Note: the PDK is modified. The flow below ran on ASAP7 with modified .lib files, in which the cells' delays, pin capacitances and power were randomly rescaled. The results are therefore not those of the original ASAP7. The other PDK files (.lef, .gds, wire RC) are unchanged.

<file path="src/rtl/bit_sync_debounce.sv">
// -----------------------------------------------------------------------------
// bit_sync_debounce
//
// Per-channel multi-flop synchronizer followed by a consecutive-cycle debounce
// filter, with registered edge pulses and a sticky "filtered value changed"
// flag. All channels are independent; every flop is on the rising edge of
// clck and is cleared by the synchronous active-low reset.
//
// Ports
//   clck        in   sole clock
//   rst         in   synchronous reset, active low
//   async       in   [BUS_WIDTH] asynchronous channel inputs
//   filt_en     in   1 = debounce active, 0 = bypass (filt follows sync)
//   evt_clr     in   [BUS_WIDTH] per-channel clear of evt_sticky
//   sync        out  [BUS_WIDTH] last synchronizer stage
//   filt        out  [BUS_WIDTH] debounced value
//   rise_pulse  out  [BUS_WIDTH] one cycle high when filt goes 0->1
//   fall_pulse  out  [BUS_WIDTH] one cycle high when filt goes 1->0
//   evt_sticky  out  [BUS_WIDTH] latched "filt changed" flag
// -----------------------------------------------------------------------------
module bit_sync_debounce #(
    parameter int BUS_WIDTH  = 1,
    parameter int NUM_STAGES = 3,
    parameter int FILTER_LEN = 4
) (
    input  logic                 clck,
    input  logic                 rst,
    input  logic [BUS_WIDTH-1:0] async,
    input  logic                 filt_en,
    input  logic [BUS_WIDTH-1:0] evt_clr,
    output logic [BUS_WIDTH-1:0] sync,
    output logic [BUS_WIDTH-1:0] filt,
    output logic [BUS_WIDTH-1:0] rise_pulse,
    output logic [BUS_WIDTH-1:0] fall_pulse,
    output logic [BUS_WIDTH-1:0] evt_sticky
);

    localparam int              CNT_W    = $clog2(FILTER_LEN + 1);
    localparam logic [CNT_W-1:0] CNT_LAST = CNT_W'(FILTER_LEN - 1);

    generate
        if (NUM_STAGES < 2) begin : g_bad_stages
            $error("bit_sync_debounce: NUM_STAGES must be >= 2");
        end
        if (FILTER_LEN < 1) begin : g_bad_filter
            $error("bit_sync_debounce: FILTER_LEN must be >= 1");
        end
    endgenerate

    logic [BUS_WIDTH-1:0] chain_q [NUM_STAGES];
    logic [CNT_W-1:0]     cnt_q   [BUS_WIDTH];
    logic [CNT_W-1:0]     cnt_d   [BUS_WIDTH];
    logic [BUS_WIDTH-1:0] filt_q,   filt_d;
    logic [BUS_WIDTH-1:0] rise_q,   rise_d;
    logic [BUS_WIDTH-1:0] fall_q,   fall_d;
    logic [BUS_WIDTH-1:0] sticky_q, sticky_d;
    logic [BUS_WIDTH-1:0] sync_w;

    assign sync_w = chain_q[NUM_STAGES-1];

    // Debounce: the counter tracks how many consecutive edges sync has
    // disagreed with filt. It is held at zero in bypass, so re-entering
    // filter mode always starts a fresh count.
    always_comb begin
        filt_d = filt_q;
        for (int i = 0; i < BUS_WIDTH; i++) begin
            cnt_d[i] = '0;
            if (!filt_en) begin
                filt_d[i] = sync_w[i];
            end else if (sync_w[i] != filt_q[i]) begin
                if (cnt_q[i] == CNT_LAST) begin
                    filt_d[i] = sync_w[i];
                end else begin
                    cnt_d[i] = cnt_q[i] + CNT_W'(1);
                end
            end
        end
    end

    // Pulses are registered alongside filt so they coincide with the cycle
    // in which the new filt value is first visible.
    always_comb begin
        rise_d   = filt_d & ~filt_q;
        fall_d   = ~filt_d & filt_q;
        // A fresh update takes priority over a simultaneous clear.
        sticky_d = (filt_d ^ filt_q) | (sticky_q & ~evt_clr);
    end

    always_ff @(posedge clck) begin
        if (!rst) begin
            for (int s = 0; s < NUM_STAGES; s++) begin
                chain_q[s] <= '0;
            end
            for (int i = 0; i < BUS_WIDTH; i++) begin
                cnt_q[i] <= '0;
            end
            filt_q   <= '0;
            rise_q   <= '0;
            fall_q   <= '0;
            sticky_q <= '0;
        end else begin
            chain_q[0] <= async;
            for (int s = 1; s < NUM_STAGES; s++) begin
                chain_q[s] <= chain_q[s-1];
            end
            for (int i = 0; i < BUS_WIDTH; i++) begin
                cnt_q[i] <= cnt_d[i];
            end
            filt_q   <= filt_d;
            rise_q   <= rise_d;
            fall_q   <= fall_d;
            sticky_q <= sticky_d;
        end
    end

    assign sync       = sync_w;
    assign filt       = filt_q;
    assign rise_pulse = rise_q;
    assign fall_pulse = fall_q;
    assign evt_sticky = sticky_q;

endmodule

</file>
<file path="config.mk">
export PLATFORM = asap7
export DESIGN_NAME = bit_sync_debounce
export DESIGN_NICKNAME = d
export VERILOG_FILES = /design/src/rtl/bit_sync_debounce.sv
export SDC_FILE = /design/constraint.sdc
export NUM_CORES = 1
export LEC_CHECK = 0
export ABC_CLOCK_PERIOD_IN_PS = 125
export BC_NLDM_LIB_FILES = /design/modified/asap7sc7p5t_AO_RVT_FF_nldm_211120.lib /design/modified/asap7sc7p5t_INVBUF_RVT_FF_nldm_220122.lib /design/modified/asap7sc7p5t_OA_RVT_FF_nldm_211120.lib /design/modified/asap7sc7p5t_SIMPLE_RVT_FF_nldm_211120.lib /design/modified/asap7sc7p5t_SEQ_RVT_FF_nldm_220123.lib
export BUFFER_PORTS_ARGS = -buffer_cell BUFx2_ASAP7_75t_R
export CORE_MARGIN = 1.5
export CORE_UTILIZATION = 30
export CORNER = BC
export CTS_CLUSTER_DIAMETER = 30
export DETAILED_ROUTE_END_ITERATION = 12
export GPL_TIMING_DRIVEN = 1
export PLACE_DENSITY = 0.49
export SLEW_MARGIN = 30
export SYNTH_ARGS = -nofsm -noshare
export SYNTH_HDL_FRONTEND = slang
export SYNTH_SLANG_ARGS = --single-unit
</file>
<file path="constraint.sdc">
# times in ps, capacitances in fF
create_clock -name clck -period 125 [get_ports clck]
set_clock_uncertainty 5 [all_clocks]
set_input_delay 31.25 -clock clck [delete_from_list [all_inputs] [get_ports clck]]
set_output_delay 31.25 -clock clck [all_outputs]
set_load 1 [all_outputs]
</file>
<file path="asap7_excerpts/config.mk">
# From asap7/config.mk (excerpt)
# The design's config.mk overrides what is set with ?=.
export DONT_USE_CELLS          = *x1p*_ASAP7* *xp*_ASAP7*
export DONT_USE_CELLS          += SDF* ICG*
export IO_PLACER_H             ?= M4
export IO_PLACER_V             ?= M5
export PLACE_DENSITY ?= 0.60
export MIN_ROUTING_LAYER       ?= M2
export MIN_CLK_ROUTING_LAYER   ?= M4
export MAX_ROUTING_LAYER       ?= M7
</file>
<file path="asap7_excerpts/tech.lef">
# From asap7/lef/asap7_tech_1x_201209.lef (excerpt)
LAYER M1
  TYPE ROUTING ;
  DIRECTION VERTICAL ;
  PITCH 0.036 ;
  WIDTH 0.018 ;
END M1
LAYER M2
  TYPE ROUTING ;
  DIRECTION HORIZONTAL ;
  WIDTH 0.018 ;
  PITCH 0.045 0.036 ;
END M2
LAYER M3
  TYPE ROUTING ;
  DIRECTION VERTICAL ;
  PITCH 0.036 ;
  WIDTH 0.018 ;
END M3
LAYER M4
  TYPE ROUTING ;
  DIRECTION HORIZONTAL ;
  PITCH 0.048 ;
  WIDTH 0.024 ;
END M4
LAYER M5
  TYPE ROUTING ;
  DIRECTION VERTICAL ;
  PITCH 0.048 ;
  WIDTH 0.024 ;
END M5
LAYER M6
  TYPE ROUTING ;
  DIRECTION HORIZONTAL ;
  PITCH 0.064 ;
  WIDTH 0.032 ;
END M6
LAYER M7
  TYPE ROUTING ;
  DIRECTION VERTICAL ;
  PITCH 0.064 ;
  WIDTH 0.032 ;
  TYPE ROUTING ;
  DIRECTION VERTICAL ;
END M7
# From asap7/lef/asap7sc7p5t_28_R_1x_220121a.lef (excerpt)
SITE asap7sc7p5t
  CLASS CORE ;
  SIZE 0.054 BY 0.270 ;
END asap7sc7p5t
</file>
<file path="asap7_excerpts/setRC.tcl">
# From asap7/setRC.tcl (excerpt)
# Resistance in kohm and capacitance in fF, per um of wire. Final timing uses extracted values instead.
set_layer_rc -layer M2 -resistance 4.62311E-02 -capacitance 1.84542E-01
set_layer_rc -layer M3 -resistance 3.63251E-02 -capacitance 1.53955E-01
set_layer_rc -layer M4 -resistance 2.03083E-02 -capacitance 1.89434E-01
set_layer_rc -layer M5 -resistance 1.93005E-02 -capacitance 1.71593E-01
set_layer_rc -layer M6 -resistance 1.18619E-02 -capacitance 1.76146E-01
set_layer_rc -layer M7 -resistance 1.25311E-02 -capacitance 1.47030E-01
set_wire_rc -signal -resistance 3.23151E-02 -capacitance 1.73323E-01
set_wire_rc -clock -resistance 5.13971E-02 -capacitance 1.44549E-01
</file>
<file path="asap7_excerpts/modified/cells.lib">
/* Modified .lib (not the original ASAP7 values) */
/* Excerpt of the modified library that the flow read. Cells: for some kinds of gate, the type with
   the most instances after synthesis. Some cells of the worst setup path after synthesis are
   included. Delay tables are given for some arcs of that path, cut to the rows and columns near its
   slews and loads. Of an arc's conditions, only those that set its delay on the path are kept. The
   other tables are samples, cut to their first index points. Units and nominal conditions, the same
   in each file, are given once. Everything else is left out. */
/* /design/modified/asap7sc7p5t_AO_RVT_FF_nldm_211120.lib (modified) */
library (asap7sc7p5t_AO_RVT_FF_nldm_211120) {
  delay_model : table_lookup;
  capacitive_load_unit (1,ff);
  leakage_power_unit : "1pW";
  time_unit : "1ps";
  voltage_unit : "1V";
  input_threshold_pct_fall : 50;
  input_threshold_pct_rise : 50;
  nom_voltage : 0.77;
  output_threshold_pct_fall : 50;
  output_threshold_pct_rise : 50;
  slew_lower_threshold_pct_fall : 10;
  slew_lower_threshold_pct_rise : 10;
  slew_upper_threshold_pct_fall : 90;
  slew_upper_threshold_pct_rise : 90;
  lu_table_template (delay_template_7x7_x1) {
    variable_1 : input_net_transition;
    variable_2 : total_output_net_capacitance;
  }
  cell (AOI211x1_ASAP7_75t_R) {
    area : 0.17496;
    leakage_power () {
      value : 22.2333;
    }
    pin (Y) {
      direction : output;
      function : "(!A1 * !B * !C) + (!A2 * !B * !C)";
      timing () {
        related_pin : "A1";
        timing_sense : negative_unate;
        timing_type : combinational;
        cell_rise (delay_template_7x7_x1) {
          index_1 ("5, 10");
          index_2 ("0.72, 1.44, 2.88");
          values ( \
            "7.50879, 9.65804, 13.9146", \
            "8.32837, 10.4875, 14.7509" \
          );
        }
      }
    }
    pin (A1) {
      direction : input;
      capacitance : 0.943243;
      rise_capacitance : 0.934313;
      fall_capacitance : 0.943243;
    }
    pin (A2) {
      direction : input;
      capacitance : 1.02691;
      rise_capacitance : 1.01062;
      fall_capacitance : 1.02691;
    }
    pin (B) {
      direction : input;
      capacitance : 1.00433;
      rise_capacitance : 0.987525;
      fall_capacitance : 1.00433;
    }
    pin (C) {
      direction : input;
      capacitance : 1.09147;
      rise_capacitance : 1.09147;
      fall_capacitance : 1.08977;
    }
  }
}
/* /design/modified/asap7sc7p5t_INVBUF_RVT_FF_nldm_220122.lib (modified) */
library (asap7sc7p5t_INVBUF_RVT_FF_nldm_211120) {
  lu_table_template (delay_template_7x7_x1) {
    variable_1 : input_net_transition;
    variable_2 : total_output_net_capacitance;
  }
  power_lut_template (power_template_7x7_x1) {
    variable_1 : input_transition_time;
    variable_2 : total_output_net_capacitance;
  }
  cell (INVx1_ASAP7_75t_R) {
    area : 0.04374;
    leakage_power () {
      value : 15.9819;
    }
    pin (Y) {
      direction : output;
      function : "!A";
      timing () {
        related_pin : "A";
        timing_sense : negative_unate;
        timing_type : combinational;
        cell_rise (delay_template_7x7_x1) {
          index_1 ("5, 10, 20");
          index_2 ("0.72, 1.44, 2.88");
          values ( \
            "3.65512, 5.04493, 7.76641", \
            "4.69528, 6.22841, 8.93762", \
            "6.1673, 8.20377, 11.4128" \
          );
        }
      }
      internal_power () {
        related_pin : "A";
        rise_power (power_template_7x7_x1) {
          index_1 ("5, 10, 20");
          index_2 ("0.72, 1.44, 2.88");
          values ( \
            "0.152992, 0.157567, 0.161322", \
            "0.147305, 0.150059, 0.152846", \
            "0.149291, 0.150367, 0.151265" \
          );
        }
      }
    }
    pin (A) {
      direction : input;
      capacitance : 0.574321;
      rise_capacitance : 0.57429;
      fall_capacitance : 0.574321;
    }
  }
}
/* /design/modified/asap7sc7p5t_OA_RVT_FF_nldm_211120.lib (modified) */
library (asap7sc7p5t_OA_RVT_FF_nldm_211120) {
  lu_table_template (delay_template_7x7_x1) {
    variable_1 : input_net_transition;
    variable_2 : total_output_net_capacitance;
  }
  cell (OA211x2_ASAP7_75t_R) {
    area : 0.11664;
    leakage_power () {
      value : 51.6389;
    }
    pin (Y) {
      direction : output;
      function : "(A1 * B * C) + (A2 * B * C)";
      timing () {
        related_pin : "A1";
        timing_sense : positive_unate;
        timing_type : combinational;
        cell_rise (delay_template_7x7_x1) {
          index_1 ("5, 10, 20");
          index_2 ("1.44, 2.88, 5.76");
          values ( \
            "22.2629, 25.58, 31.0587", \
            "23.8955, 27.1026, 32.6077", \
            "27.0389, 30.3239, 35.8082" \
          );
        }
      }
    }
    pin (A1) {
      direction : input;
      capacitance : 0.416698;
      rise_capacitance : 0.413212;
      fall_capacitance : 0.416698;
    }
    pin (A2) {
      direction : input;
      capacitance : 0.439223;
      rise_capacitance : 0.438952;
      fall_capacitance : 0.439223;
    }
    pin (B) {
      direction : input;
      capacitance : 0.336503;
      rise_capacitance : 0.336503;
      fall_capacitance : 0.331324;
    }
    pin (C) {
      direction : input;
      capacitance : 0.344391;
      rise_capacitance : 0.344391;
      fall_capacitance : 0.338139;
    }
  }
}
/* /design/modified/asap7sc7p5t_SIMPLE_RVT_FF_nldm_211120.lib (modified) */
library (asap7sc7p5t_SIMPLE_RVT_FF_nldm_250407) {
  lu_table_template (delay_template_7x7) {
    variable_1 : input_net_transition;
    variable_2 : total_output_net_capacitance;
  }
  power_lut_template (power_template_7x7) {
    variable_1 : input_transition_time;
    variable_2 : total_output_net_capacitance;
  }
  cell (AND2x4_ASAP7_75t_R) {
    area : 0.1458;
    pin (Y) {
      direction : output;
      function : "(A * B)";
      timing () {
        related_pin : "B";
        timing_sense : positive_unate;
        timing_type : combinational;
        cell_rise (delay_template_7x7) {
          index_1 ("5, 10, 20, 40");
          index_2 ("2.88, 5.76, 11.52");
          values ( \
            "15.7351, 18.5306, 23.3642", \
            "17.3671, 20.1582, 24.9917", \
            "20.2546, 23.0623, 27.8942", \
            "24.0079, 26.8547, 31.7718" \
          );
        }
      }
    }
    pin (A) {
      direction : input;
      capacitance : 0.913915;
      rise_capacitance : 0.913915;
      fall_capacitance : 0.895601;
    }
    pin (B) {
      direction : input;
      capacitance : 0.880713;
      rise_capacitance : 0.87915;
      fall_capacitance : 0.880713;
    }
  }
  cell (AND4x2_ASAP7_75t_R) {
    area : 0.11664;
    cell_leakage_power : 44.5647;
    leakage_power () {
      value : 44.5647;
    }
    pin (Y) {
      direction : output;
      function : "(A * B * C * D)";
      timing () {
        related_pin : "D";
        timing_sense : positive_unate;
        timing_type : combinational;
        cell_rise (delay_template_7x7) {
          index_1 ("5, 10");
          index_2 ("1.44, 2.88");
          values ( \
            "29.446, 33.1116", \
            "30.1452, 33.8109" \
          );
        }
      }
      internal_power () {
        related_pin : "D";
        rise_power (power_template_7x7) {
          index_1 ("5, 10, 20");
          index_2 ("1.44, 2.88, 5.76");
          values ( \
            "0.859236, 0.862131, 0.881949", \
            "0.846752, 0.850242, 0.870166", \
            "0.832436, 0.835391, 0.856492" \
          );
        }
      }
    }
    pin (A) {
      direction : input;
      capacitance : 0.532047;
      rise_capacitance : 0.531172;
      fall_capacitance : 0.532047;
    }
    pin (B) {
      direction : input;
      capacitance : 0.49705;
      rise_capacitance : 0.49705;
      fall_capacitance : 0.4882;
    }
    pin (C) {
      direction : input;
      capacitance : 0.495207;
      rise_capacitance : 0.495207;
      fall_capacitance : 0.48607;
    }
    pin (D) {
      direction : input;
      capacitance : 0.509569;
      rise_capacitance : 0.509569;
      fall_capacitance : 0.499666;
    }
  }
  cell (NOR2x1_ASAP7_75t_R) {
    area : 0.08748;
    cell_leakage_power : 19.2666;
    leakage_power () {
      value : 19.2666;
    }
    pin (Y) {
      direction : output;
      function : "(!A * !B)";
      timing () {
        related_pin : "A";
        timing_sense : negative_unate;
        timing_type : combinational;
        cell_rise (delay_template_7x7) {
          index_1 ("5, 10, 20");
          index_2 ("0.72, 1.44");
          values ( \
            "5.90341, 7.54702", \
            "6.96379, 8.65986", \
            "8.3299, 10.3521" \
          );
        }
      }
    }
    pin (A) {
      direction : input;
      capacitance : 0.926024;
      rise_capacitance : 0.894838;
      fall_capacitance : 0.926024;
    }
    pin (B) {
      direction : input;
      capacitance : 0.938561;
      rise_capacitance : 0.938561;
      fall_capacitance : 0.936895;
    }
  }
  cell (OR2x2_ASAP7_75t_R) {
    area : 0.08748;
    cell_leakage_power : 43.7876;
    leakage_power () {
      value : 43.7876;
    }
    pin (Y) {
      direction : output;
      function : "(A) + (B)";
      timing () {
        related_pin : "A";
        timing_sense : positive_unate;
        timing_type : combinational;
        cell_rise (delay_template_7x7) {
          index_1 ("5, 10");
          index_2 ("1.44, 2.88, 5.76");
          values ( \
            "14.5694, 16.9718, 21.2069", \
            "16.1613, 18.5575, 22.8005" \
          );
        }
      }
    }
    pin (A) {
      direction : input;
      capacitance : 0.488001;
      rise_capacitance : 0.477284;
      fall_capacitance : 0.488001;
    }
    pin (B) {
      direction : input;
      capacitance : 0.486236;
      rise_capacitance : 0.486236;
      fall_capacitance : 0.48575;
    }
  }
  cell (XOR2x1_ASAP7_75t_R) {
    area : 0.17496;
    cell_leakage_power : 78.483;
    leakage_power () {
      value : 78.483;
    }
    pin (Y) {
      direction : output;
      function : "(A * !B) + (!A * B)";
      timing () {
        related_pin : "B";
        timing_sense : positive_unate;
        timing_type : combinational;
        when : "!A";
        cell_rise (delay_template_7x7) {
          index_1 ("20, 40, 80");
          index_2 ("0.72, 1.44");
          values ( \
            "17.705, 19.8267", \
            "20.7964, 22.9015", \
            "24.5425, 26.6948" \
          );
        }
      }
    }
    pin (A) {
      direction : input;
      capacitance : 1.46239;
      rise_capacitance : 1.46239;
      fall_capacitance : 1.45142;
    }
    pin (B) {
      direction : input;
      capacitance : 1.45935;
      rise_capacitance : 1.45935;
      fall_capacitance : 1.40655;
    }
  }
}
/* /design/modified/asap7sc7p5t_SEQ_RVT_FF_nldm_220123.lib (modified) */
library (asap7sc7p5t_SEQ_RVT_FF_nldm_220123) {
  lu_table_template (delay_template_7x7) {
    variable_1 : input_net_transition;
    variable_2 : total_output_net_capacitance;
  }
  power_lut_template (passive_power_template_7x1) {
    variable_1 : input_transition_time;
  }
  cell (DFFHQNx1_ASAP7_75t_R) {
    area : 0.2916;
    leakage_power () {
      value : 108.503;
    }
    pin (QN) {
      direction : output;
      function : "IQN";
      timing () {
        related_pin : "CLK";
        timing_sense : non_unate;
        timing_type : rising_edge;
        cell_rise (delay_template_7x7) {
          index_1 ("5, 10, 20");
          index_2 ("2.88, 5.76, 11.52");
          values ( \
            "33.601, 40.8031, 53.4102", \
            "34.817, 42.0353, 54.6528", \
            "36.8699, 44.0732, 56.6792" \
          );
        }
      }
    }
    pin (CLK) {
      direction : input;
      capacitance : 0.475029;
      rise_capacitance : 0.470879;
      fall_capacitance : 0.475029;
      internal_power () {
        when : "(!D * !QN)";
        fall_power (passive_power_template_7x1) {
          index_1 ("5, 10");
          values ( \
            "0.832129, 0.825412" \
          );
        }
      }
    }
    pin (D) {
      direction : input;
      capacitance : 0.565429;
      rise_capacitance : 0.565429;
      fall_capacitance : 0.563523;
    }
    ff (IQN,IQNN) {
      clocked_on : "CLK";
      next_state : "!D";
    }
  }
}
</file>
(results with the modified .lib)
# Use of the excerpt's cells after synthesis

Cells by type:

| cell            | count | area of all instances (um^2) |
|---|---|---|
| DFFHQNx1        | 10    | 2.916 |
| INVx1           | 8     | 0.350 |
| AND4x2          | 2     | 0.233 |
| NOR2x1          | 2     | 0.175 |
| AOI211x1        | 1     | 0.175 |
| XOR2x1          | 1     | 0.175 |
| AND2x4          | 1     | 0.146 |
| OA211x2         | 1     | 0.117 |
| OR2x2           | 1     | 0.087 |
| other types (6) | 7     | 0.758 |
| all cells       | 34    | 5.132 |

# Worst setup path after synthesis, arc by arc

No wires, ideal clock.

Kind: reg2reg
Clock arrival at the launching flip-flop: 0.0 ps

Arc by arc:

| cell     | arc     | edges      | input slew (ps) | load capacitance (fF) | cell delay (ps) |
|---|---|---|---|---|---|
| DFFHQNx1 | CLK->QN | rise->rise | 0.0             | 3.46                  | 33.8 |
| XOR2x1   | B->Y    | rise->rise | 23.0            | 0.88                  | 18.6 |
| AND2x4   | B->Y    | rise->rise | 14.2            | 1.98                  | 17.7 |
| AND4x2   | D->Y    | rise->rise | 8.0             | 0.57                  | 27.6 |

Arrival: 97.8 ps
Data required time: 107.8 ps
Slack: 10.0 ps

(results with the modified .lib)
==> run summary <==
Layout Cells excl Fill -> 79
Starting Density -> 33.1%
drt pass-1 iters -> 2
Flop pwr share -> 51.1%
crit-path max cell delay -> 32 ps
warnings from Yosys -> 2
Fmax achieved -> 7350 MHz
status -> finished, violations left
CTS tree -> built
Hold Vio Cnt, Final -> 0
post-layout min period -> 136 ps
RSZ-0062 raised after global routing -> true
CTS root buf -> BUFx2
slew margin rel. -> 91.1%
H-Tree Level Count -> 1
synthesized area -> 5.13 µm²
commonest non-fill, non-tap cells in the layout -> DFFHQNx1, BUFx2, INVx1
pins over their slew limit -> 0
number of DRC markers in iteration 0 -> 12
first-pass GRT wire length -> 145 µm
Synth area leaders -> DFFHQNx1, INVx1, AND4x2, AND3x1, AOI211x1
Combinational Power Share -> 8.7%
Vias/cell -> 4.23
via count -> 334
Clk pwr share -> 40.3%
Reg area -> 2.92 µm²
DP Wirelength -> 67.7 µm
Distinct cells, synth -> 15
pre-CTS setup slack -> 9.23 ps
Fill cells -> 79
Yosys reg bits -> 10
All-Layer GR Usage -> 2.33%
failing checks -> setup timing
clock-pin slew on the worst setup and hold paths -> 17 ps
sequential area share after synthesis -> 56.8%
Sw Share -> 18.5%
Max FO, Critical Path -> 2
compound-cell area share of the yosys netlist -> 10.2%
Max-Cap Viols -> 0
die outline area -> 50.9 µm²
routed wl M3 -> 42 µm
placed cell count -> 72
GR Overflow Total -> 0
I/O pin cnt -> 10
Multi-input gate area -> 1.87 µm²
CTS sink cnt -> 10
Critical Path End Type -> primary output
CP arrival -> 100 ps
M2 wire length -> 32 µm
post-route ant nets -> 0
Detailed Route WL -> 85 µm
Psw -> 0.0000517 W
slowest cell on the critical path -> DFFHQNx1
die height -> 7.14 µm
layout cell share with drive strength beyond 1 -> 49.0%
hold buffer count at CTS -> 0
Power Dens Cells -> 37300 mW/mm²
diodes inserted -> 0
# setup viols final -> 2
CTS Buf Count -> 3
fin nets -> 57
peak supply drop -> 5.57 mV
port buffer count -> 9
Die X -> 7.14 µm
Synth-to-Final Area Change -> 46.3%
Mapped Nets -> 39
Crit Path Class -> flop to primary output
M4 Wirelength -> 8 µm
clock buffer depth -> 2
drc violations -> 0
min-delay worst type -> input port to flop
combinational family with the most area after synthesis -> simple AND/OR/NAND/NOR gates
area share of the largest cell type after synthesis -> 56.8%
num rows -> 14
crit-path cells -> BUFx3 > INVx2 > BUFx6f
CP Launch Type -> flop
pin count of the biggest net entering global routing -> 7
vias in the first global route -> 353
Static Leak -> 2.86 nW
adder-cell share of the synthesized area -> 0%
worst skew pair latency -> 34 ps
xor and xnor area share after synthesis -> 6.53%
post-route clock period utilization -> 109%
Final Power -> 0.000280 W
internal power -> 0.000228 W
WL/cell -> 1.08 µm
Final Worst Setup Slack -> -11.0 ps
Cells after Synth -> 34
setup TNS -> -11.5 ps
worst-margin pin slew -> 28.4 ps
Core Area -> 15.5 µm²
Final Wtd Congestion -> 0.483
simple-gate area share of the yosys netlist -> 19.6%
CP required -> 89 ps
syn avg cell area -> 0.151 µm²
area leader, netlist -> DFFHQNx1
Yosys cell counts:
| cell type | n |
|---|---|
| OR2x2 | 1 |
| AND3x1 | 2 |
| AOI211x1 | 1 |
| AND4x1 | 1 |
| XOR2x2 | 1 |
| OAI21x1 | 1 |
| AND2x2 | 1 |
| XOR2x1 | 1 |
| AND4x2 | 2 |
| OA211x2 | 1 |
| NOR2x1 | 2 |
| INVx1 | 8 |
| DFFHQNx1 | 10 |
| AND2x4 | 1 |
| AO32x1 | 1 |
path summary, 6_finish.rpt:
check	start	endpoint	slack (ps)	cells past startpoint
max	chain_q[0][2]	sync	-11	3
min	async	chain_q[0][0]	8	2
max reg2reg	filt	cnt_q[0][2]	1	4
min reg2reg	chain_q[0][1]	chain_q[0][2]	21	1
cell type report:
class	count	area share, %
clock buffer	4	5.24
timing repair buffer	13	15.3
tap	28	10.9
sequential	10	38.8
multi-input combinational	16	24.9
inverter	8	4.85
routing by layer:
layer / global-route usage (%) / part of all wire, %
M6: 0 / 0
M7: 0 / 0
M2: 4.22 / 38
M4: 2.06 / 9.4
M5: 0.924 / 2.4
M3: 4.32 / 49
flip-flops by register name, summed over array words and instances (netlist names):
name,count
evt_sticky,1
fall_pulse,1
filt,1
rise_pulse,1
cnt_q,3
chain_q,3
worst max-delay path, delay by kind of cell, from the launching register on:
kind                   cells  cell delay (ps)
buffers and inverters      3               34
DFF                        1               32
logic make-up (layout without fill, tap and decap cells):
family	Yosys count	in the layout
simple gates	10	10
flops	10	10
buf+inv	8	25
xor+xnor	2	2
compound gates	4	4
stage by stage:
stage | utilization (%) | area, µm² | hold WS [ps]
after floorplan | - | 5.13 | 20.1
after global placement | 43.1 | 6.69 | 20.2
after detailed placement | 43.1 | 6.69 | 20.3
after CTS | 48.4 | 7.51 | 8.42
after global routing | 48.4 | 7.51 | 6.81
final | 48.4 | 7.51 | 8.21
power groups by stage:
stage | registers, W | clock network (W) | logic [W]
6_report | 0.000143 | 0.000113 | 0.0000243
5_1_grt | 0.000143 | 0.000119 | 0.0000253
4_1_cts | 0.000143 | 0.000113 | 0.0000244
3_5_place_dp | 0.000148 | 0 | 0.0000202
3_3_place_gp | 0.000148 | 0 | 0.0000200
2_1_floorplan | 0.000148 | 0 | 0.0000123
repair_timing:
item | in CTS | in global routing
setup buffers | 3 | 0
gates resized for setup | 4 | 0
hold endpoints to repair | 0 | 0
endpoints found under the setup margin | 2 | 2
(Power assumes the default switching activity.)
